[config.mk]
export PLATFORM = ihp-sg13g2
export DESIGN_NAME = ham_seq_unit
export DESIGN_NICKNAME = d
export VERILOG_FILES = /design/src/rtl/ham_seq_unit.sv
export SDC_FILE = /design/constraint.sdc
export NUM_CORES = 1
export LEC_CHECK = 0
export ABC_AREA = 0
export BUFFER_PORTS_ARGS = -buffer_cell sg13g2_buf_2
export CORE_ASPECT_RATIO = 1.5
export CORE_MARGIN = 20
export CORE_UTILIZATION = 32
export DETAILED_ROUTE_END_ITERATION = 6
export GPL_TIMING_DRIVEN = 0
export MAX_ROUTING_LAYER = Metal4
export PLACE_DENSITY = 0.64
export SETUP_SLACK_MARGIN = 0.4
export SLEW_MARGIN = 10
export SYNTH_ARGS = -nofsm -noshare
export SYNTH_HDL_FRONTEND = slang
export SYNTH_SLANG_ARGS = --single-unit
[constraint.sdc]
create_clock -name clk -period 2.9 [get_ports clk]
set_input_delay 0.58 -clock clk [delete_from_list [all_inputs] [get_ports clk]]
set_output_delay 0.58 -clock clk [all_outputs]
set_load 0.01 [all_outputs]
[src/rtl/ham_seq_unit.sv]
// Multi-cycle Hamming weight / distance engine: latches one operand vector, then
// counts CHUNK bits per clock (LSB chunk first) into a running popcount.
`timescale 1ns/1ps

module ham_seq_unit #(
  parameter  int N     = 32,
  parameter  int CHUNK = 8,
  localparam int RW    = $clog2(N + 1)
) (
  input  logic          clk,
  input  logic          rst,
  input  logic          start,
  input  logic          mode,
  input  logic [N-1:0]  a,
  input  logic [N-1:0]  b,
  output logic          busy,
  output logic          done,
  output logic [RW-1:0] result,
  output logic          parity
);

  localparam int K  = N / CHUNK;
  localparam int CW = $clog2(CHUNK + 1);
  localparam int IW = (K > 1) ? $clog2(K) : 1;

  generate
    if ((CHUNK < 1) || (N % CHUNK != 0)) begin : g_bad_chunk
      $error("ham_seq_unit: CHUNK must be positive and divide N");
    end
  endgenerate

  typedef enum logic [1:0] {
    S_IDLE,
    S_RUN,
    S_DONE
  } state_t;

  state_t          state;
  state_t          state_next;
  logic [N-1:0]    vec;
  logic [IW-1:0]   idx;
  logic [RW-1:0]   acc;
  logic            accept;
  logic            last_chunk;
  logic [CHUNK-1:0] chunk;
  logic [CW-1:0]   chunk_cnt;
  logic [RW-1:0]   acc_sum;

  function automatic logic [CW-1:0] popcount(input logic [CHUNK-1:0] x);
    logic [CW-1:0] c;
    c = '0;
    for (int i = 0; i < CHUNK; i++) begin
      c = c + CW'(x[i]);
    end
    return c;
  endfunction

  // NOTE: sequential state is updated with non-blocking assignments so every
  // register samples the pre-edge values, independent of statement order.
  always_ff @(posedge clk) begin
    if (rst) begin
      state <= S_IDLE;
    end else begin
      state <= state_next;
    end
  end

  // NOTE: every always_comb output gets a default first, so no path can
  // leave a signal unassigned and infer a latch.
  always_comb begin
    state_next = state;
    accept     = 1'b0;
    unique case (state)
      S_IDLE: begin
        if (start) begin
          accept     = 1'b1;
          state_next = S_RUN;
        end
      end
      S_RUN: begin
        if (last_chunk) begin
          state_next = S_DONE;
        end
      end
      S_DONE: begin
        // A start in the done cycle chains straight into the next operation.
        if (start) begin
          accept     = 1'b1;
          state_next = S_RUN;
        end else begin
          state_next = S_IDLE;
        end
      end
      default: state_next = S_IDLE;
    endcase
  end

  assign last_chunk = (idx == IW'(K - 1));
  assign chunk      = vec[idx * CHUNK +: CHUNK];
  assign chunk_cnt  = popcount(chunk);
  assign acc_sum    = acc + RW'(chunk_cnt);

  always_ff @(posedge clk) begin
    if (rst) begin
      vec    <= '0;
      idx    <= '0;
      acc    <= '0;
      result <= '0;
      parity <= 1'b0;
    end else if (accept) begin
      vec <= mode ? (a ^ b) : a;
      idx <= '0;
      acc <= '0;
    end else if (state == S_RUN) begin
      acc <= acc_sum;
      idx <= idx + 1'b1;
      // result/parity only move when the final chunk lands, and hold otherwise.
      if (last_chunk) begin
        result <= acc_sum;
        parity <= acc_sum[0];
      end
    end
  end

  assign busy = (state == S_RUN);
  assign done = (state == S_DONE);

endmodule

* After elaboration in Yosys (flattened, before gate mapping)
Cells that the tools add are included.
** Word-level totals
- Output and inout port bits :: 9
- Bits in registers :: 49
- Word-level logic and storage cells :: 35
- Input bits :: 68
** Cells by class
- Equal/unequal tests :: 5
- Mux-type cells :: 7
- Bitwise logic cells :: 2
- Shift-type cells :: 1
- Add/sub/neg operators :: 9
- Reduce and logical (&&, ||, !) cells :: 5
** Operators by type and width (count)
- $mux W32 :: 1
- $shiftx A32 B6 Y8 :: 1
- $xor A32 B32 Y32 :: 1
- $add A4 B1 Y4 :: 4
- $add A6 B4 Y6 :: 1
- $pmux W2 S3 :: 1
- $add A3 B1 Y4 :: 1
- $eq A2 B2 Y1 const B :: 2
- $mux W2 :: 2
- $reduce_or A2 Y1 :: 2
- $add A2 B1 Y3 :: 1
- $mux W1 :: 3
- $reduce_and A3 Y1 :: 1
- $add A1 B1 Y2 :: 1
- $add A2 B1 Y2 const B :: 1
- $eq A2 B1 Y1 const B :: 1
- $logic_not A2 Y1 :: 1
- $ne A2 B1 Y1 const B :: 1
- $ne A2 B2 Y1 const B :: 1
- $reduce_and A2 Y1 :: 1
- $not A1 Y1 :: 1

* Depth between registers and ports, before layout
Gate-level depths: netlist of the first run.
- Word-level depth :: 9
- Mapped depth :: 11
- Depth with buffers taken out :: 10

* Worst setup path after synthesis of the first run
OpenSTA, ideal clock, no wires.
- Path kind :: register to register
- Start point :: reg idx[0]
- End point :: reg acc[5]
- Slack :: 859 ps
- Period minus slack after synthesis :: 2041 ps
- Data required time :: 2776 ps
- Path buffers :: 1
- Stages on the path, launching flop included :: 12
- Library setup time :: 124 ps
- Arrival :: 1917 ps
- Cells stage by stage :: dfrbpq_1 -> buf_16 -> mux4_1 -> xnor2_1 -> xnor2_1 -> mux2_2 -> o21ai_1 -> a221oi_1 -> o21ai_1 -> a21oi_2 -> a21o_1 -> a21oi_2
** Between the ends
- Cells in the longest elaborated chain, start to end :: 9
** RTL lines
- start, declared :: RTL line 41 : logic [IW-1:0] idx;
- start signal, assigned :: RTL line 116 : idx <= idx + 1'b1;
- $shiftx A32 B6 Y8 (*) :: RTL line 99 : assign chunk = vec[idx * CHUNK +: CHUNK];
- $add A1 B1 Y2 :: RTL line 53 : c = c + CW'(x[i]);
- $add A2 B1 Y3 :: RTL line 53
- $add A3 B1 Y4 :: RTL line 53
- $add A4 B1 Y4 (3 in a row) :: RTL line 53
- $add A4 B1 Y4 (*) :: RTL line 53
- $add A6 B4 Y6 (*) :: RTL line 101 : assign acc_sum = acc + RW'(chunk_cnt);
- end signal, assigned :: RTL line 115 : acc <= acc_sum;
- end, declared :: RTL line 42 : logic [RW-1:0] acc;
Every way passes the cells marked *; elsewhere a longest branch is shown, timed or not.
A chain may end at the register's enable or synchronous reset.

* Worst setup path after layout of the first run
Ends and elaborated chain as after synthesis.

==> reports/metrics.yaml, run 1 <==
outcome: "completed"
via_per_inst: 5.241
path_clk_slew_ns: 0.03
p_per_area_mw_per_mm2: 237.1
drive_above_1_share: 0.1882
nWellTaps: 0
die-width_um: 148.2
p_switching_mw: 0.3416
worstRegToRegCells: 14
synth_area_mm2: 0.005621
synth_warnings: 1
grt_max_degree: 11
whs_path_depth: 2
cts_tree: "done"
fin_util: 0.4107
fin_crit_ns: 2.368
cp-start-kind: "flop"
clock-root-buffer: "buf_8"
grt_usage: 0.07867
clock_power_share: 0.234
ir_drop_mv: 3.439
dr.pass1.iters: 4
hpwl_um: 10220
core-area_mm2: 0.01715
crit_required_ns: 2.95
critPathCaptureType: "flop"
p_int_mw: 1.327
placementRows: 42
slew_headroom: 0.9087
grt_pass1_vias: 2884
overflow: 0
power.leakage_nw: 653.5
ys_types: 32
ctsHoldBuffers: 0
timing.final.ws_setup_ns: 0.5323
ant_nets: 0
routabilityCongestion: 0.6650
cap_viol_max_count: 0
cts.sinks: 48
worst_pin_slew_ns: 0.2289
fin_crit_sh: 0.8164
setup_violations: 0
slew_violations: 0
drc: 0
die_h_um: 202.3
yosys_register_bits: 48
layout_common_cells: "nand2_1 (80), buf_2 (80), nor2_1 (51)"
cts_buffers: 9
hold_viol_final: 0
placed_area_mm2: 0.006795
n_antenna_cell: 0
drv_fanout: 0
cts_max_path_buffers: 2
syn_to_final_growth_pct: 25.27
crit_type: "flop to flop"
wl_per_cell_um: 22.98
die_area_mm2: 0.02999
fmax_ghz: 0.4224
io_buffers: 75
pwr-share-comb: 0.184
htreeDepth: 3
fin_nets: 596
cp_max_fo: 8
totalWireLength_um: 12090
p_seq_frac: 0.582
min-delay-path-class: "flop to flop"
io_pins: 77
fin_area_mm2: 0.007042
arrival_ns: 2.41
num_vias: 2757
grt_pass1_wl_um: 19020
swShare: 0.2046
initial_core_util: 0.3278
worstSkewPairLatency_ns: 0.17
syn_avg_cell_area_um2: 15.15
rsz0062_at_grt: "false"
setup_tns_ns: 0
ys_seq_area_frac: 0.4183
drt_iter0_markers: 143
antenna_found_initial: 0
synth_cells: 371
place_ws_ns: 0.2161
clock_skew_ns: 0.002100
==> metrics by stage <==
stage / cells / hold slack [ns] / power, mW
final: 526 / 0.3086 / 1.669
after global routing: 526 / 0.3313 / 1.739
after CTS: 524 / 0.3102 / 1.680
after detailed placement: 514 / 0.2985 / 1.285
after global placement: 493 / 0.2928 / 1.264
after floorplan: 418 / 0.3032 / 1.187
==> final cells by class <==
class / count / area [µm²]
inverter: 7 / 38.10
timing repair buffer: 99 / 865.5
clock buffer: 9 / 212.3
sequential: 48 / 2353
tie: 48 / 348.4
fill: 1121 / 10100
multi-input combinational: 293 / 3014
buffer: 22 / 210.5
==> worst max-delay path: stages, from the launching register on <==
cell	delay [ns]
dfrbpq_2	0.24
buf_16	0.10
buf_4	0.13
mux4_1	0.28
buf_1	0.15
inv_1	0.09
a221oi_1	0.11
a221oi_1	0.22
xnor2_1	0.17
a221oi_1	0.22
o21ai_1	0.11
buf_2	0.11
a21oi_2	0.09
nand3_1	0.12
a21oi_2	0.09
==> registers in the layout (all words and copies together) (netlist names) <==
register	count
state	2
vec	32
acc	6
idx	2
result	6
==> routing by layer <==
layer	up-vias	track usage	wire [µm]
Metal5	-	-	0
Metal4	0	0.001817	309
Metal3	41	0.07235	4219
Metal2	1182	0.1636	7560
Metal1	1534	-	-
==> cell usage after synthesis <==
cell type | n | area share
nand2_1 | 80 | 0.10
nand4_1 | 1 | 0.0019
nor3_1 | 4 | 0.0065
dfrbpq_1 | 48 | 0.42
buf_16 | 1 | 0.0081
a221oi_1 | 3 | 0.0077
nand3_1 | 4 | 0.0065
a22oi_1 | 1 | 0.0019
nand3b_1 | 1 | 0.0023
nor2b_1 | 4 | 0.0065
a21o_1 | 2 | 0.0045
mux4_1 | 7 | 0.047
o21ai_1 | 43 | 0.069
xnor2_1 | 17 | 0.044
nand2b_1 | 5 | 0.0081
a21oi_1 | 15 | 0.024
or4_1 | 2 | 0.0052
buf_1 | 17 | 0.022
tiehi | 1 | 0.0013
and2_1 | 4 | 0.0065
xor2_1 | 35 | 0.090
mux2_1 | 3 | 0.0097
or2_1 | 4 | 0.0065
nor2_1 | 51 | 0.066
and3_1 | 1 | 0.0023
or2_2 | 1 | 0.0019
buf_2 | 3 | 0.0048
mux2_2 | 1 | 0.0036
buf_4 | 1 | 0.0026
inv_1 | 7 | 0.0068
a21oi_2 | 3 | 0.0077
or3_2 | 1 | 0.0026
==> what timing repair did <==
item	CTS	global route
pin swaps	1	3
resized for setup	1	3
setup endpoints to repair	6	6
setup buffers	1	1
==> path summary, 6_finish.rpt <==
check	endpoint	slack [ns]	start
worst min-delay path	result[0]$_SDFFE_PP0P_	0.31	result[0]$_SDFFE_PP0P_
worst max register to register	acc[5]$_SDFFE_PP0P_	0.53	idx[0]$_SDFFE_PP0P_
worst max-delay path	acc[5]$_SDFFE_PP0P_	0.53	idx[0]$_SDFFE_PP0P_
worst min register to register	result[0]$_SDFFE_PP0P_	0.31	result[0]$_SDFFE_PP0P_
==> power groups by stage <==
stage / logic (mW) / clock network [mW] / registers (mW)
5_1_grt: 0.342 / 0.422 / 0.974
4_1_cts: 0.306 / 0.402 / 0.972
3_5_place_dp: 0.305 / 0 / 0.980
3_3_place_gp: 0.286 / 0 / 0.979
6_report: 0.308 / 0.390 / 0.971
2_1_floorplan: 0.219 / 0 / 0.969
==> kinds of logic (layout without fill, tap and decap cells) <==
group           after synthesis  after routing  share of synthesized area
mux                          11             11                    0.06068
simple gates                163            163                     0.2256
flops                        48             48                     0.4183
compound gates               67             67                     0.1156
other cells                   1             48                   0.001291
buf+inv                      29            137                    0.04422
xor+xnor                     52             52                     0.1343
Note: power is estimated with default switching activity, not from simulation.
==> inputs of run 2 (changes only) <==
--- a/config.mk
+++ b/config.mk
@@ -5,7 +5,7 @@
 export SDC_FILE = /design/constraint.sdc
 export NUM_CORES = 1
 export LEC_CHECK = 0
-export ABC_AREA = 0
+export ABC_AREA = 1
 export BUFFER_PORTS_ARGS = -buffer_cell sg13g2_buf_2
 export CORE_ASPECT_RATIO = 1.5
 export CORE_MARGIN = 20
@@ -13,7 +13,7 @@
 export DETAILED_ROUTE_END_ITERATION = 6
 export GPL_TIMING_DRIVEN = 0
 export MAX_ROUTING_LAYER = Metal4
-export PLACE_DENSITY = 0.64
+export PLACE_DENSITY = 0.66
 export SETUP_SLACK_MARGIN = 0.4
 export SLEW_MARGIN = 10
 export SYNTH_ARGS = -nofsm -noshare
==> constraint.sdc (replaced) <==
create_clock -name clk -period 2 [get_ports clk]
set_input_delay 0.4 -clock clk [delete_from_list [all_inputs] [get_ports clk]]
set_output_delay 0.4 -clock clk [all_outputs]
set_load 0.01 [all_outputs]
==> run 2 against run 1 <==
Final area up 2.7%. Via count up 7.5%. Combinational power up 48%. Worst setup slack worse by 0.71 ns. Total power up 48%. The flow now finishes with violations (setup timing). Critical path depth up 9. First-iteration DRC count down 20%. Routed wire length up 4.4%. Clock skew up 0.0022 ns. Largest power group unchanged. Die area down 4.7%. Clock power up 57%. Cell count up 7.4%.
==> reports/metrics.yaml, run 2 <==
outcome: "finished, violations left"
failed_checks: "setup timing"
io_buffers: 75
top_regs: "vec: 32 flops, acc: 6 flops, result: 6 flops"
cts_buffers: 9
clock-root-buffer: "buf_8"
nWellTaps: 0
initial_core_util: 0.3336
cts_tree: "done"
place_ws_ns: -0.4692
netlist_top_cells_count: "o21ai_1 (55), a21oi_1 (51), nand2_1 (49)"
power.leakage_nw: 574.7
ant_nets: 0
setup_tns_ns: -1.483
synth_ff_type: "dfrbpq_1"
grt_pass1_wl_um: 18960
hp-start: "vec[10]$_SDFFE_PP0P_"
fin_nets: 629
fillerInstances: 976
holdPathEnd: "vec[10]$_SDFFE_PP0P_"
antenna_found_initial: 0
grt_pass1_vias: 2981
slew_headroom: 0.8928
grt_max_degree: 9
routabilityCongestion: 0.6823
largest_reg_flops: 32
crit_required_ns: 2.05
clock_skew_ns: 0.004263
cp_slowest_stage_delay_ns: 0.19
layout_common_cells: "buf_2 (86), buf_1 (71), o21ai_1 (55)"
yosys_register_bits: 48
num_vias: 2964
synth.top_cell.area_share: 0.4455
slowest_stage: "dfrbpq_2"
crit_type: "flop to flop"
worstSkewPairLatency_ns: 0.18
slew_violations: 0
dr.pass1.iters: 4
ys_types: 24
drive_above_1_share: 0.2513
io_pins: 77
critPathCaptureType: "flop"
timing.final.ws_setup_ns: -0.1773
fmax_ghz: 0.4593
cts_max_path_buffers: 2
placementRows: 40
whs_path_depth: 2
setup_violations: 12
wl_per_cell_um: 22.34
ys_top_cells_by_area: "dfrbpq_1 (45%), xor2_1 (9.9%), o21ai_1 (9.5%)"
syn_to_final_growth_pct: 36.95
synth_cells: 365
fin_crit_sh: 1.089
synth_warnings: 1
hold_viol_final: 0
crit_chain: "buf_16 > buf_16 > nand2_2 > buf_8 > nor2b_2 > nor2_2 > nand3_1 > nand3_1 > nand2_1 > nand2_2 > nand3_1 > nand3_1 > nand3_1 > a21oi_2 > a21oi_2 > o21ai_1 > nand2_2 > nand2_2 > nand2_2 > nand2_2 > nand3_1 > nand2_2 > a21oi_2"
ir_drop_mv: 7.276
arrival_ns: 2.23
timing.rr.end: "acc[5]$_SDFFE_PP0P_"
ys_seq_area_frac: 0.4455
die-width_um: 144.9
cap_viol_max_count: 0
path_clk_slew_ns: 0.03
drv_fanout: 0
cp_max_fo: 6
cp-start-kind: "flop"
layout_commonest_cell: "buf_2"
die_h_um: 197.3
syn_avg_cell_area_um2: 14.46
totalWireLength_um: 12620
post-layout-total-power_mw: 2.478
via_per_inst: 5.246
n_antenna_cell: 0
worstRegToRegCells: 23
drt_iter0_markers: 114
grt_usage: 0.08305
core-area_mm2: 0.01582
worst_pin_slew_ns: 0.2689
hpwl_um: 9585
synth_area_mm2: 0.005278
die_area_mm2: 0.02858
rr_startpoint: "idx[0]$_SDFFE_PP0P_"
largest-register: "vec"
synth_most_common_cell: "o21ai_1"
overflow: 0
min-delay-path-class: "flop to flop"
htreeDepth: 3
p_per_area_mw_per_mm2: 342.8
fin_crit_ns: 2.177
rrSetupSlack_ns: -0.18
crit_top_cell: "nand2_2"
rsz0062_at_grt: "true"
cts.sinks: 48
drc: 0
yosysTopAreaCell: "dfrbpq_1"
[run 2: cells by family (layout without fill, tap and decap cells)]
| family | Yosys count | in the layout | synth area share |
|---|---|---|---|
| xor gates and xnor gates | 41 | 41 | 0.1128 |
| DFF | 48 | 48 | 0.4455 |
| and+or+nand+nor | 116 | 116 | 0.1808 |
| buffers and inverters | 49 | 202 | 0.06635 |
| other | 1 | 48 | 0.001375 |
| AOI/OAI and AO/OA | 110 | 110 | 0.1932 |
[run 2: worst max path at each step]
stage | endpoint | start | slack (ns)
finish | acc[5]$_SDFFE_PP0P_ | idx[0]$_SDFFE_PP0P_ | -0.18
global route | acc[5]$_SDFFE_PP0P_ | idx[0]$_SDFFE_PP0P_ | -0.40
CTS | acc[5]$_SDFFE_PP0P_ | idx[0]$_SDFFE_PP0P_ | -0.13
detailed placement | result[5]$_SDFFE_PP0P_ | idx[0]$_SDFFE_PP0P_ | -0.47
global placement | acc[5]$_SDFFE_PP0P_ | idx[0]$_SDFFE_PP0P_ | -0.08
floorplan | acc[5]$_SDFFE_PP0P_ | idx[0]$_SDFFE_PP0P_ | 0.14
[run 2: report_power, final]
part / switching (mW) / total (mW) / internal [mW]
Sequential: 0.0270 / 1.41 / 1.38
Combinational: 0.250 / 0.456 / 0.206
Clock: 0.249 / 0.614 / 0.365
[run 2: worst max-delay path: cells and delay by family (launching register included)]
kind | cells | cell delay [ns]
simple gates | 16 | 1.28
compound gates | 4 | 0.37
buf+inv | 3 | 0.23
flops | 1 | 0.19
[run 2: what timing repair did]
item,4_1_cts,5_1_grt
hold buffers,0,0
resized for setup,19,22
hold endpoints to repair,0,0
pin swaps,12,17
cloned,0,0
endpoints found under the setup margin,12,14
setup buffers,34,10
[run 2: layout make-up]
class,instances,area [µm²],share of cell area
buffer,20,185.1,0.02560
clock buffer,15,255.8,0.03539
inverter,29,166.9,0.02309
multi-input combinational,267,2642,0.3655
sequential,48,2355,0.3258
tie,48,348.4,0.04819
timing repair buffer,138,1276,0.1765
[run 2: metal layers]
metal	routed length, µm	GRT usage	vias up
Metal2	7492	0.1667	1307
Metal3	4591	0.07666	72
Metal4	538	0.007960	0
Metal5	0	-	-
Metal1	-	-	1585
[run 2: through the flow]
stage | hold WS [ns] | std cells | cell area [µm²] | utilization
2_1_floorplan | 0.3067 | 412 | 5628 | -
3_3_place_gp | 0.3252 | 487 | 6309 | 0.3987
3_5_place_dp | 0.3217 | 506 | 6447 | 0.4075
4_1_cts | 0.3349 | 555 | 7051 | 0.4456
5_1_grt | 0.3578 | 565 | 7229 | 0.4569
6_report | 0.3383 | 565 | 7229 | 0.4569
==> inputs of run 3 (changes only) <==
--- a/config.mk
+++ b/config.mk
@@ -13,7 +13,6 @@
 export DETAILED_ROUTE_END_ITERATION = 6
 export GPL_TIMING_DRIVEN = 0
 export MAX_ROUTING_LAYER = Metal4
-export PLACE_DENSITY = 0.66
 export SETUP_SLACK_MARGIN = 0.4
 export SLEW_MARGIN = 10
 export SYNTH_ARGS = -nofsm -noshare
==> run 3 against run 2 <==
The flow still finishes with violations (setup timing). Hold slack got worse by 0.0046 ns. Via count decreased by 2.0%. Clock power fell by 1%. Worst setup slack got worse by 0.11 ns. Combinational power about the same. Utilization fell by 0.55 points. Sequential share of layout area is 0.40 points higher. Maximum frequency fell by 4.7%. Register-to-register slack got worse by 0.11 ns. Final area decreased by 1.2%. Count of clock-buffer cells in the layout unchanged. Critical endpoint unchanged.
==> reports/metrics.yaml, run 3 (synthesis gave the netlist of run 2 again) <==
initial_core_util: 0.3336
routabilityCongestion: 0.6925
slew_violations: 0
largest-register: "vec"
drv_fanout: 0
overflow: 0
grt_max_degree: 9
worstSkewPairLatency_ns: 0.18
layout_commonest_cell: "buf_2"
fin_area_mm2: 0.007141
top_regs: "vec: 32 flops, acc: 6 flops, result: 6 flops"
die_area_mm2: 0.02858
cts_buffers: 9
crit_required_ns: 2.05
via_per_inst: 5.180
hold_viol_final: 0
slew_headroom: 0.8886
timing.rr.end: "acc[5]$_SDFFE_PP0P_"
layout_common_cells: "buf_2 (84), buf_1 (71), o21ai_1 (55)"
placed_area_mm2: 0.006447
fin_nets: 625
crit_chain: "buf_16 > buf_16 > nand2_2 > buf_8 > nor2b_2 > nor2_2 > nand2_2 > nand2_1 > nand3_1 > nand3_1 > nand3_1 > nand3_1 > nand3_1 > nand3_1 > a21oi_2 > o21ai_1 > nand2_2 > nand2_2 > nand2_2 > nand2_2 > nand2_2 > nand2_2 > nand2_2 > a21oi_2"
whs_path_depth: 2
multiInputGateArea_mm2: 0.002629
wl_per_cell_um: 21.94
holdPathEnd: "vec[9]$_SDFFE_PP0P_"
min-delay-path-class: "flop to flop"
rr_startpoint: "idx[0]$_SDFFE_PP0P_"
timing.final.ws_setup_ns: -0.2851
nWellTaps: 0
io_pins: 77
hp-start: "vec[9]$_SDFFE_PP0P_"
slowest_stage: "dfrbpq_2"
drive_above_1_share: 0.2389
cap_viol_max_count: 0
setup_violations: 12
htreeDepth: 3
largest_reg_flops: 32
io_buffers: 75
cts_tree: "done"
n_antenna_cell: 0
p_per_area_mw_per_mm2: 346.1
critPathCaptureType: "flop"
die-width_um: 144.9
ant_nets: 0
fin_crit_sh: 1.143
dr.pass1.iters: 4
antenna_found_initial: 0
placementRows: 40
clock-root-buffer: "buf_8"
rrSetupSlack_ns: -0.29
cp-start-kind: "flop"
crit_family: "simple AND/OR/NAND/NOR gates"
failed_checks: "setup timing"
cts.sinks: 48
arrival_ns: 2.34
syn_to_final_growth_pct: 35.30
core-area_mm2: 0.01582
hpwl_um: 9547
totalWireLength_um: 12310
fin_crit_ns: 2.285
crit_top_cell: "nand2_2"
post-layout-total-power_mw: 2.472
fillerInstances: 1003
worst_pin_slew_ns: 0.2793
drc: 0
crit_type: "flop to flop"
clock_skew_ns: 0.003590
drt_iter0_markers: 146
num_vias: 2906
cp_max_fo: 5
rsz0062_at_grt: "true"
outcome: "finished, violations left"
path_clk_slew_ns: 0.03
path_buf_inv: 3
grt_pass1_wl_um: 19150
die_h_um: 197.3
holdWs_ns: 0.3337
power.leakage_nw: 574.5
grt_usage: 0.08378
worstRegToRegCells: 24
cp_slowest_stage_delay_ns: 0.20
ir_drop_mv: 3.332
fmax_ghz: 0.4376
ff_latch_area_mm2: 0.002355
grt_pass1_vias: 2983
setup_tns_ns: -2.512
cts_max_path_buffers: 2
[run 3: cell count changes in the layout (fill, tap and decap cells not counted), sizes merged]
cell	delta
buf	-4
[run 3: final cells by class]
class                      instances  share of cell area
buffer                            20             0.02591
timing repair buffer             134              0.1682
clock buffer                      15             0.03582
inverter                          29             0.02337
tie                               48             0.04878
sequential                        48              0.3298
multi-input combinational        267              0.3681
[run 3: worst min-delay path: stages (launching register included)]
cell      delay, ns
dfrbpq_1       0.18
o21ai_1        0.10
a21oi_1        0.03
[run 3: metal layers]
metal	part of all wire	wire (µm)	up-vias	track usage
Metal5	0	0	-	-
Metal4	0.028	349	0	0.0008122
Metal3	0.38	4719	63	0.08116
Metal2	0.59	7242	1265	0.1702
Metal1	-	-	1578	-
[run 3: power by group]
| group | switching (mW) | internal, mW | total, mW |
|---|---|---|---|
| Combinational | 0.252 | 0.207 | 0.459 |
| Sequential | 0.0264 | 1.38 | 1.41 |
| Clock | 0.240 | 0.364 | 0.605 |
[run 3: repair_timing]
item / in CTS / in global routing
hold buffers: 0 / 0
setup buffers: 32 / 8
resized for setup: 19 / 11
endpoints found under the setup margin: 12 / 14
cloned: 0 / 0
pin swaps: 14 / 7
[run 3: how the worst max path moves through the flow]
| stage | from | to | cells past startpoint |
|---|---|---|---|
| after floorplan | idx[0]$_SDFFE_PP0P_ | acc[5]$_SDFFE_PP0P_ | 22 |
| after global placement | idx[0]$_SDFFE_PP0P_ | acc[5]$_SDFFE_PP0P_ | 23 |
| after detailed placement | idx[0]$_SDFFE_PP0P_ | acc[5]$_SDFFE_PP0P_ | 26 |
| after CTS | idx[0]$_SDFFE_PP0P_ | acc[5]$_SDFFE_PP0P_ | 26 |
| after global routing | idx[0]$_SDFFE_PP0P_ | acc[5]$_SDFFE_PP0P_ | 24 |
| final | idx[0]$_SDFFE_PP0P_ | acc[5]$_SDFFE_PP0P_ | 24 |
[run 3: stage by stage]
stage / setup WS [ns] / std cells / util
after global placement: -0.08073 / 487 / 0.3987
after detailed placement: -0.4556 / 506 / 0.4075
after global routing: -0.4472 / 561 / 0.4514
after floorplan: 0.1404 / 412 / -
after CTS: -0.1367 / 553 / 0.4454
final: -0.2851 / 561 / 0.4514
